`config.mk`:
```
export PLATFORM = asap7
export DESIGN_NAME = mul_seq_flat
export DESIGN_NICKNAME = d
export VERILOG_FILES = /design/src/rtl/mul_seq_if.sv /design/src/rtl/mul_seq.sv /design/src/flat_wrapper.sv
export SDC_FILE = /design/constraint.sdc
export NUM_CORES = 1
export LEC_CHECK = 0
export ABC_AREA = 1
export BUFFER_PORTS_ARGS = -buffer_cell BUFx2_ASAP7_75t_R
export CAP_MARGIN = 20
export CORE_AREA = 1 1 26 26.2
export CORNER = WC
export CTS_CLUSTER_DIAMETER = 5
export CTS_CLUSTER_SIZE = 10
export DETAILED_ROUTE_END_ITERATION = 8
export DIE_AREA = 0 0 27 27.2
export PLACE_DENSITY_LB_ADDON = 0.05
export SYNTH_ARGS = -nofsm -noshare
export SYNTH_HDL_FRONTEND = slang
export SYNTH_SLANG_ARGS = --single-unit
```
`constraint.sdc`:
```
# times in ps, capacitances in fF
create_clock -name clk -period 2430 [get_ports clk]
set_input_delay 364.5 -clock clk [delete_from_list [all_inputs] [get_ports clk]]
set_output_delay 364.5 -clock clk [all_outputs]
set_load 1 [all_outputs]
```
`src/rtl/mul_seq_if.sv`:
```
// -----------------------------------------------------------------------------
// mul_seq_if : signal bundle between the M-unit issue logic, the mul_seq
//              sequencer and the shared 10x10 chunk multiplier.
//
// Request side   : req_valid/req_ready handshake, funct, rs1, rs2, flush
// Response side  : resp_valid/resp_ready handshake, result
// Chunk datapath : mul_en, mul_a, mul_b (from sequencer), mul_p (to sequencer,
//                  combinational unsigned mul_a*mul_b)
//
// Modports:
//   master : the environment around the sequencer (issue logic, consumer and
//            chunk multiplier)
//   slave  : the mul_seq sequencer itself
// -----------------------------------------------------------------------------
interface mul_seq_if;
  logic        req_valid;
  logic        req_ready;
  logic [1:0]  funct;
  logic [31:0] rs1;
  logic [31:0] rs2;
  logic        flush;
  logic        resp_valid;
  logic        resp_ready;
  logic [31:0] result;
  logic        mul_en;
  logic [9:0]  mul_a;
  logic [9:0]  mul_b;
  logic [19:0] mul_p;

  modport master (
    output req_valid, funct, rs1, rs2, flush, resp_ready, mul_p,
    input  req_ready, resp_valid, result, mul_en, mul_a, mul_b
  );

  modport slave (
    input  req_valid, funct, rs1, rs2, flush, resp_ready, mul_p,
    output req_ready, resp_valid, result, mul_en, mul_a, mul_b
  );
endinterface

```
`src/rtl/mul_seq.sv`:
```
// -----------------------------------------------------------------------------
// mul_seq : multi-cycle sequencer for RV32M MUL / MULH / MULHSU / MULHU.
//
// Accepts a 32x32 request, stores operand magnitudes, drives a shared unsigned
// 10x10 chunk multiplier for 16 cycles (every chunk pair of A and B), sums the
// shifted partial products into a 64-bit magnitude, then applies the sign and
// selects the upper or lower product word.
//
// Ports:
//   clk   : clock, all state on the rising edge
//   rst_n : asynchronous active-low reset
//   m_if  : mul_seq_if.slave (request, response and chunk multiplier signals)
//
// funct : 00 MUL, 01 MULH, 10 MULHSU, 11 MULHU
// -----------------------------------------------------------------------------
module mul_seq (
  input  logic      clk,
  input  logic      rst_n,
  mul_seq_if.slave  m_if
);

  typedef enum logic [1:0] {
    ST_IDLE = 2'd0,
    ST_CALC = 2'd1,
    ST_FIX  = 2'd2,
    ST_DONE = 2'd3
  } state_e;

  state_e      state_q, state_d;
  logic [63:0] acc_q, acc_d;
  logic [3:0]  cnt_q, cnt_d;
  logic [31:0] a_q, a_d;
  logic [31:0] b_q, b_d;
  logic        neg_q, neg_d;
  logic        upper_q, upper_d;
  logic [31:0] result_q, result_d;

  // Chunk k of a 32-bit magnitude; the top chunk carries only bits [31:30].
  function automatic logic [9:0] chunk(input logic [31:0] x, input logic [1:0] k);
    logic [9:0] c;
    case (k)
      2'd0:    c = x[9:0];
      2'd1:    c = x[19:10];
      2'd2:    c = x[29:20];
      default: c = {8'b0, x[31:30]};
    endcase
    return c;
  endfunction

  // Operand signedness from funct. MUL is handled as unsigned because the low
  // product word does not depend on signedness.
  logic        s1, s2;
  logic [31:0] mag1, mag2;
  assign s1   = (m_if.funct == 2'b01) || (m_if.funct == 2'b10);
  assign s2   = (m_if.funct == 2'b01);
  // 0x80000000 negates to itself, which is the correct unsigned magnitude.
  assign mag1 = (s1 && m_if.rs1[31]) ? (~m_if.rs1 + 32'd1) : m_if.rs1;
  assign mag2 = (s2 && m_if.rs2[31]) ? (~m_if.rs2 + 32'd1) : m_if.rs2;

  // Partial product alignment: chunk i of A times chunk j of B weighs 2^(10(i+j)).
  logic [5:0]  shamt;
  logic [63:0] partial;
  assign shamt   = (6'(cnt_q[3:2]) + 6'(cnt_q[1:0])) * 6'd10;
  assign partial = {44'b0, m_if.mul_p} << shamt;

  logic [63:0] fixed;
  assign fixed = neg_q ? (~acc_q + 64'd1) : acc_q;

  // NOTE: every next-state variable gets its hold value before the case
  // statement, so no path through the block can leave one unassigned and
  // infer a latch.
  always_comb begin
    state_d  = state_q;
    acc_d    = acc_q;
    cnt_d    = cnt_q;
    a_d      = a_q;
    b_d      = b_q;
    neg_d    = neg_q;
    upper_d  = upper_q;
    result_d = result_q;

    case (state_q)
      ST_IDLE: begin
        // flush in IDLE only blocks acceptance for that cycle
        if (m_if.req_valid && !m_if.flush) begin
          a_d     = mag1;
          b_d     = mag2;
          neg_d   = (s1 & m_if.rs1[31]) ^ (s2 & m_if.rs2[31]);
          upper_d = (m_if.funct != 2'b00);
          acc_d   = '0;
          cnt_d   = '0;
          // A zero operand gives a zero product; skip the chunk loop entirely.
          state_d = ((mag1 == '0) || (mag2 == '0)) ? ST_FIX : ST_CALC;
        end
      end
      ST_CALC: begin
        if (m_if.flush) begin
          state_d = ST_IDLE;
        end else begin
          acc_d = acc_q + partial;
          cnt_d = cnt_q + 4'd1;
          if (cnt_q == 4'd15) state_d = ST_FIX;
        end
      end
      ST_FIX: begin
        if (m_if.flush) begin
          state_d = ST_IDLE;
        end else begin
          result_d = upper_q ? fixed[63:32] : fixed[31:0];
          state_d  = ST_DONE;
        end
      end
      ST_DONE: begin
        if (m_if.flush || m_if.resp_ready) state_d = ST_IDLE;
      end
      default: state_d = ST_IDLE;
    endcase
  end

  // NOTE: state registers use non-blocking assignments so every flop samples
  // the pre-edge values, independent of statement order across blocks.
  always_ff @(posedge clk or negedge rst_n) begin
    if (!rst_n) begin
      state_q  <= ST_IDLE;
      acc_q    <= '0;
      cnt_q    <= '0;
      a_q      <= '0;
      b_q      <= '0;
      neg_q    <= 1'b0;
      upper_q  <= 1'b0;
      result_q <= '0;
    end else begin
      state_q  <= state_d;
      acc_q    <= acc_d;
      cnt_q    <= cnt_d;
      a_q      <= a_d;
      b_q      <= b_d;
      neg_q    <= neg_d;
      upper_q  <= upper_d;
      result_q <= result_d;
    end
  end

  assign m_if.req_ready  = (state_q == ST_IDLE);
  assign m_if.resp_valid = (state_q == ST_DONE);
  assign m_if.result     = result_q;
  assign m_if.mul_en     = (state_q == ST_CALC);
  assign m_if.mul_a      = m_if.mul_en ? chunk(a_q, cnt_q[3:2]) : '0;
  assign m_if.mul_b      = m_if.mul_en ? chunk(b_q, cnt_q[1:0]) : '0;

endmodule

```
`src/flat_wrapper.sv`:
```
// flat-port wrapper written by rule: the top's interface ports become plain ports
module mul_seq_flat 
  (clk, rst_n, m_if_req_valid, m_if_funct, m_if_rs1, m_if_rs2, m_if_flush, m_if_resp_ready, m_if_mul_p, m_if_req_ready, m_if_resp_valid, m_if_result, m_if_mul_en, m_if_mul_a, m_if_mul_b);
  mul_seq_if m_if_i ();
  input  logic clk;
  input  logic rst_n;
  input wire logic [$bits(m_if_i.req_valid)-1:0] m_if_req_valid;
  input wire logic [$bits(m_if_i.funct)-1:0] m_if_funct;
  input wire logic [$bits(m_if_i.rs1)-1:0] m_if_rs1;
  input wire logic [$bits(m_if_i.rs2)-1:0] m_if_rs2;
  input wire logic [$bits(m_if_i.flush)-1:0] m_if_flush;
  input wire logic [$bits(m_if_i.resp_ready)-1:0] m_if_resp_ready;
  input wire logic [$bits(m_if_i.mul_p)-1:0] m_if_mul_p;
  output wire logic [$bits(m_if_i.req_ready)-1:0] m_if_req_ready;
  output wire logic [$bits(m_if_i.resp_valid)-1:0] m_if_resp_valid;
  output wire logic [$bits(m_if_i.result)-1:0] m_if_result;
  output wire logic [$bits(m_if_i.mul_en)-1:0] m_if_mul_en;
  output wire logic [$bits(m_if_i.mul_a)-1:0] m_if_mul_a;
  output wire logic [$bits(m_if_i.mul_b)-1:0] m_if_mul_b;
  assign m_if_i.req_valid = m_if_req_valid;
  assign m_if_i.funct = m_if_funct;
  assign m_if_i.rs1 = m_if_rs1;
  assign m_if_i.rs2 = m_if_rs2;
  assign m_if_i.flush = m_if_flush;
  assign m_if_i.resp_ready = m_if_resp_ready;
  assign m_if_i.mul_p = m_if_mul_p;
  assign m_if_req_ready = m_if_i.req_ready;
  assign m_if_resp_valid = m_if_i.resp_valid;
  assign m_if_result = m_if_i.result;
  assign m_if_mul_en = m_if_i.mul_en;
  assign m_if_mul_a = m_if_i.mul_a;
  assign m_if_mul_b = m_if_i.mul_b;
  mul_seq u_core (.clk(clk), .rst_n(rst_n), .m_if(m_if_i));
endmodule
```
Yosys cells after proc, flatten, opt, wreduce, memory -nomap -nowiden
Cells that the tools add are included.
- register bits: 168
- input port bits: 91
- word-level logic and storage cells: 76
- add/subtract/negate cells: 6
- $mul: 1
- equality and inequality tests: 14
- shifts and indexed selects: 1
- mux-type cells: 21
- bitwise operators: 7
- reductions and logical operators: 18
- operators by type and width (operator ; number):
    $mux 64 ; 3
    $pmux 64 s2 ; 1
    $mux 32 ; 3
    $add 32x1->32 const B ; 2
    $add 64x1->64 const B ; 1
    $add 64x64->64 ; 1
    $logic_not 32->1 ; 2
    $not 32->32 ; 2
    $not 64->64 ; 1
    $shl 20x6->64 ; 1
    $pmux 10 s3 ; 2
    $mux 10 ; 2
    $mux 2 ; 6
    $eq 2x2->1 const B ; 5
    $eq 2x1->1 const B ; 4
    $mux 4 ; 2
    $pmux 2 s4 ; 1
    $pmux 4 s2 ; 1
    $logic_not 2->1 ; 3
    $mul 6x3->5 const B ; 1
    $reduce_and 3->1 ; 2
    $add 4x1->4 const B ; 1
    $eq 4x4->1 const B ; 1
    $ne 2x1->1 const B ; 2
    other kinds (11) ; 18

Logic depth before layout (Yosys ltp)
Gate-level depths: netlist (run 1).
- depth after elaboration: 9
- mapped depth: 25

Worst setup path after synthesis (run 1)
Ideal clock, no wire load.
- path kind: flip-flop to flip-flop
- start: register u_core.cnt_q[2]
- end: register u_core.acc_q[52]
- setup time: 37.0 ps
- arrival time: 952.1 ps
- required time: 2393.0 ps
- setup slack: 1440.8 ps
- cell stages (with the launch flop): 24
- buffers on the path: 5
- clock period less this slack: 989.2 ps
- cells stage by stage: DFFASRHQNx1 > BUFx3 > NOR2x1 > BUFx2 > FAx1 > BUFx2 > INVx2 > AO21x1 > BUFx2 > INVx3 > BUFx3 > NOR2x1 > OAI21x1 > XOR2x2 > NAND2x1 > NOR2x1 > NAND2x1 > INVx1 > NAND2x1 > NOR2x1 > AND2x2 > OAI21x1 > NAND2x1 > OAI21x1
- longest elaborated chain between the ends: 6
- RTL lines (item ; RTL line ; text):
    from (decl) ; mul_seq.sv:31 ; logic [3:0] cnt_q, cnt_d;
    from (signal assigned) ; mul_seq.sv:135 ; cnt_q <= cnt_d;
    $add 2x2->3 ; mul_seq.sv:63 ; assign shamt = (6'(cnt_q[3:2]) + 6'(cnt_q[1:0])) * 6'd10;
    $mul 6x3->5 ; mul_seq.sv:63 ;
    $shl 20x6->64 ; mul_seq.sv:64 ; assign partial = {44'b0, m_if.mul_p} << shamt;
    $add 64x64->64 ; mul_seq.sv:100 ; acc_d = acc_q + partial;
    $mux 64 ; mul_seq.sv:97 ; if (m_if.flush) begin
    $pmux 64 s2 ; mul_seq.sv:82 ; case (state_q)
    to (signal assigned) ; mul_seq.sv:125 ; acc_q <= '0;
    to (signal assigned) ; mul_seq.sv:134 ; acc_q <= acc_d;
    to (decl) ; mul_seq.sv:30 ; logic [63:0] acc_q, acc_d;
Every way passes these cells. The select of a mux whose other input is x is not followed.
A chain may end at the register's enable or synchronous reset.

Final worst setup path (run 1)
- start: register u_core.cnt_q[0]
- end: register u_core.acc_q[53]
The elaborated chain is that of the path after synthesis.

==> impl_metrics.ini, run 1 <==
[finish]
final_cell_area_sq_um = 343
final_common_cell = INVx1
drive_gt1_frac = 0.209
final_cell_mix = INVx1, NOR2x1, OAI21x1
fillers = 3649
nets = 3176
syn_to_final_growth_pct = 6.78
n_antenna_cell = 0

[die]
fp.dieArea_sq_um = 734
die_w_um = 27
rows = 93
initial_core_util = 0.513
die_h_um = 27.2
ios = 146
core_sq_um = 626

[global_routing]
grt.overflow.total = 0
grt_pass1_vias = 23195
grt_pass1_wl_um = 13500
grt_max_degree = 83
track_usage = 0.150

[timing]
hold_violations = 0
finalCriticalPeriod_ps = 1526
tns_ps = 0
rsz0062_at_grt = false
min_period_over_period = 0.628
relSlewSlack = 0.107
fin_skew_ps = 13.9
setup_viol = 0
fmax_mhz = 655
holdWs_ps = 82.6
worst_pin_slew_ps = 286
report.final.slew_viol_count = 0

[cts]
max-clock-path-buffers = 2
cts_tree = done
clk_latency_ps = 124
cts_sinks = 168
cts_buffers = 17
post_cts_resized = 0
htree_levels = 4
cts_hold_buf = 0
cts.reportedPaths.clkPinSlew_ps = 23
cts_setup_buffers = 0
cts_root_buf = BUFx8

[critical_path]
worstSetupPathType = reg -> reg
worst_setup_path_end_kind = register
critPathArrivalTime_ps = 1611
worstPathRequired_ps = 2514
critPathMaxFanout = 35
slowest_stage = INVx2
worstSetupStartpointType = register
path_cells = NOR2x1 -> BUFx2 -> FAx1 -> BUFx3 -> INVx2 -> AO21x2 -> INVx3 -> NAND2x2 -> INVx1 -> NAND2x1 -> NAND3x1 -> NAND2x2 -> NOR2x1 -> NAND2x1 -> NOR2x1 -> NAND2x1 -> NOR2x1 -> AND2x2 -> NOR2x1 -> OAI21x1 -> OAI21x1
reg2regPathDepth = 21
slowest_delay_ps = 165
path_common_cell = NOR2x1

[hold_path]
hold_path.class = reg -> reg
hold_depth = 1

[routing]
vias = 25976
first_pass_iters = 4
drcViolationCount = 0
routedWlPerCell_um = 2.80
route.final.wire_length_um = 9190
ant_nets = 0
first_iter_violations = 453
via_per_inst = 7.91

[pwr]
leakage_uw = 3.76
vdd_drop_max_v = 0.00106
powerDensity_nw_per_um2 = 2480

[logic_synthesis]
ys_seq_area_frac = 0.198
synth_seq_cells = 168
synthCells = 2877
ys.flop_type = DFFASRHQNx1
synthesis.area_sq_um = 322
yosysWarnings = 1
avgSynthCellArea_sq_um = 0.112
synthArstFlopShare = 1.00
synth_cell_type_count = 45

[flow_run]
max_cap_viol_count = 0

[outcome]
status = complete, no violations

[placed_design]
gp_routability_congestion = 0.687
place_area_sq_um = 335
dp_hpwl_um = 7740
portBuffers = 145
## metrics by stage
stage | setup slack [ps] | instances | power [uW] | util
floorplan | 1441 | 3044 | 684 | -
global placement | 975 | 3250 | 767 | 0.535
detailed placement | 945 | 3250 | 771 | 0.535
CTS | 936 | 3282 | 848 | 0.548
global route | 857 | 3282 | 882 | 0.548
finish | 904 | 3282 | 853 | 0.548
## synthesized netlist by cell type (77+ instances only)
library cell	count	area (sq um)
AO21x1	170	14.9
OAI21x1	332	38.7
AOI21x1	272	31.7
BUFx2	131	9.55
AND2x2	143	12.5
INVx1	402	17.6
NAND2x1	268	23.4
AND3x1	89	7.79
XOR2x2	119	19.1
NOR2x1	337	29.5
OR3x1	77	6.74
DFFASRHQNx1	168	63.7
## worst paths after layout
path	from	end	slack, ps
setup / recovery	u_core.cnt_q[0]	u_core.acc_q[53]	904
hold / removal	u_core.a_q[1]	u_core.a_q[1]	83
setup reg to reg	u_core.cnt_q[0]	u_core.acc_q[53]	904
hold reg to reg	u_core.a_q[1]	u_core.a_q[1]	83
max in group asynchronous	rst_n	u_core.b_q[17]	1829
min in group asynchronous	rst_n	u_core.acc_q[59]	247
## routing by layer
layer,global-route usage,wire [um],up-vias
M5,0.0409,337,6
M2,0.320,3100,14388
M4,0.0344,900,243
M6,0,3,2
M3,0.331,4840,1659
M7,0,4,-
M1,-,-,9678
## worst max-delay path, delay by kind of cell, from the launching register on
family / cells / cell delay (ps)
AOI/OAI and AO/OA: 3 / 183
adders and majority gates: 1 / 110
buffers and inverters: 5 / 528
DFF: 1 / 152
and+or+nand+nor: 12 / 475
## registers in the layout, summed over array words and instances, names as in the netlist
name                cells
u_core.acc_q           64
u_core.a_q             32
u_core.b_q             32
u_core.m_if.result     32
u_core.cnt_q            4
u_core.state_q          2
u_core.neg_q            1
u_core.upper_q          1
## report_power, final
group          leakage (uW)  switching, uW  internal [uW]
Sequential            0.379           44.9            103
Clock                 0.152           33.5           41.9
Combinational          3.23            382            244
Total                  3.76            460            389
## cell families (layout without fill, tap and decap cells)
logic type | Yosys count | in the layout | synth area share
buf+inv | 567 | 619 | 0.0950
compound gates | 928 | 928 | 0.323
fa+ha+maj | 8 | 8 | 0.00372
flops | 168 | 168 | 0.198
xor+xnor | 139 | 139 | 0.0694
simple gates | 1066 | 1066 | 0.310
other cells | 1 | 168 | 0.000136
## cell type report
cell class / count / area (sq um) / area share
clock inverter: 14 / 2.76 / 0.00802
timing repair buffer: 172 / 12.8 / 0.0374
multi-input combinational: 2141 / 227 / 0.662
clock buffer: 18 / 5.48 / 0.0160
tie: 168 / 7.35 / 0.0214
sequential: 168 / 63.7 / 0.185
inverter: 415 / 18.5 / 0.0540
tap: 186 / 5.42 / 0.0158
No activity file was read; power rests on OpenSTA's default activity.
==> run 2: changes to the inputs <==
clock period = 1540 ps   (was 2430 ps; I/O delays follow)
==> run 2 against run 1 <==
  * Clock power grew 60%
  * Non-clock buffer count grew 2
  * Fmax grew 22%
  * Global-route usage grew 0.12 points
  * Sequential power grew 56%
  * Via count is essentially flat
  * Clock skew shrank 0.34 ps
  * Die area is the same
  * Design area grew 0.25%
==> impl_metrics.ini, run 2 (synthesized netlist as in run 1, its figures left out) <==
[critical_path]
path_common_cell = NAND2x1
reg2reg_slack_ps = 288
crit_start = u_core.cnt_q[3]
regToRegEndpoint = u_core.acc_q[52]
critPathArrivalTime_ps = 1337
reg2regPathDepth = 19
worst_setup_path_end_kind = register
worstSetupEndpoint = u_core.acc_q[52]
worstPathRequired_ps = 1625
worstSetupStartpointType = register
path_cells = INVx1 -> FAx1 -> INVx2 -> AO21x2 -> INVx3 -> NAND2x2 -> INVx1 -> NAND2x1 -> NAND2x1 -> XOR2x2 -> NAND2x1 -> NOR2x1 -> AND2x2 -> NAND2x1 -> NOR2x1 -> AND2x2 -> OAI21x1 -> NAND2x1 -> OAI21x1
worstSetupPathType = reg -> reg
cp_top_family = simple AND/OR/NAND/NOR gates
timing.rr.start = u_core.cnt_q[3]
slowest_stage = FAx1
path_depth = 19
critPathMaxFanout = 22
crit_buf_inv = 4
slowest_delay_ps = 164

[routing]
routedWlPerCell_um = 2.82
drcViolationCount = 0
first_pass_iters = 4
vias = 25965
first_iter_violations = 507
ant_nets = 0
route.final.wire_length_um = 9260
via_per_inst = 7.91

[placed_design]
portBuffers = 145
gp_routability_congestion = 0.669
dp_hpwl_um = 7760
post-place-ws_ps = 313

[finish]
final_core_util = 0.550
final_common_cell = INVx1
drive_gt1_frac = 0.209
n_antenna_cell = 0
nets = 3178
top_register = u_core.acc_q
syn_to_final_growth_pct = 7.05
largest_reg_flops = 64
final_cell_mix = INVx1, NOR2x1, OAI21x1

[cts]
htree_levels = 4
cts_setup_buffers = 0
cts_sinks = 168
cts_buffers = 17
max-clock-path-buffers = 2
post_cts_resized = 0
cts_root_buf = BUFx8
cts_hold_buf = 0
clk_latency_ps = 124
cts.reportedPaths.clkPinSlew_ps = 24
cts_tree = done

[outcome]
status = complete, no violations

[timing]
fin_skew_ps = 13.5
rsz0062_at_grt = false
worst_pin_slew_ps = 273
worst_slack_ps = 288
min_period_over_period = 0.813
report.final.slew_viol_count = 0
fmax_mhz = 799
hold_violations = 0
holdWs_ps = 81.5
finalCriticalPeriod_ps = 1252
setup_viol = 0
tns_ps = 0
relSlewSlack = 0.146

[die]
die_w_um = 27
fp.dieArea_sq_um = 734
core_sq_um = 626
ios = 146
initial_core_util = 0.513
die_h_um = 27.2
rows = 93

[pwr]
vdd_drop_max_v = 0.00154
leakage_uw = 3.77
powerDensity_nw_per_um2 = 3900
p_total_uw = 1340

[global_routing]
track_usage = 0.151
grt_pass1_wl_um = 13600
grt_pass1_vias = 23075
grt.overflow.total = 0
grt_max_degree = 78

[hold_path]
hold_path.class = reg -> reg

[flow_run]
max_cap_viol_count = 0
## run 2: metal layers
layer	wire, um	up-vias	part of all wire	global-route usage
M2	3150	14445	0.34	0.325
M5	271	0	0.029	0.0353
M6	0	0	0	0
M1	-	9681	-	-
M4	923	171	0.10	0.0362
M3	4910	1668	0.53	0.335
M7	0	-	0	0
## run 2: worst min path at each step
stage	start	end	slack [ps]	cells past startpoint
2_1_floorplan	u_core.a_q[27]	u_core.a_q[27]	79	1
4_1_cts	u_core.b_q[23]	u_core.b_q[23]	83	1
6_report	u_core.b_q[23]	u_core.b_q[23]	81	1
3_3_place_gp	u_core.b_q[23]	u_core.b_q[23]	83	1
5_1_grt	u_core.a_q[1]	u_core.a_q[1]	85	1
3_5_place_dp	u_core.b_q[23]	u_core.b_q[23]	83	1
## run 2: layout make-up
| type | instances | area [sq um] |
|---|---|---|
| tie | 168 | 7.35 |
| inverter | 415 | 18.5 |
| sequential | 168 | 63.7 |
| fill | 3591 | 282 |
| clock inverter | 15 | 3.57 |
| timing repair buffer | 174 | 13.0 |
| tap | 186 | 5.42 |
| clock buffer | 17 | 5.31 |
| multi-input combinational | 2141 | 227 |
## run 2: where the power goes
part	total, uW	internal [uW]	switching (uW)
sequential	233	163	69.9
combinational	990	384	602
clock	121	65.2	55.2
## run 2: per-stage QoR
| stage | area [sq um] | std cells |
|---|---|---|
| floorplan | 329 | 3044 |
| global placement | 335 | 3252 |
| detailed placement | 335 | 3252 |
| CTS | 344 | 3284 |
| global route | 344 | 3284 |
| finish | 344 | 3284 |
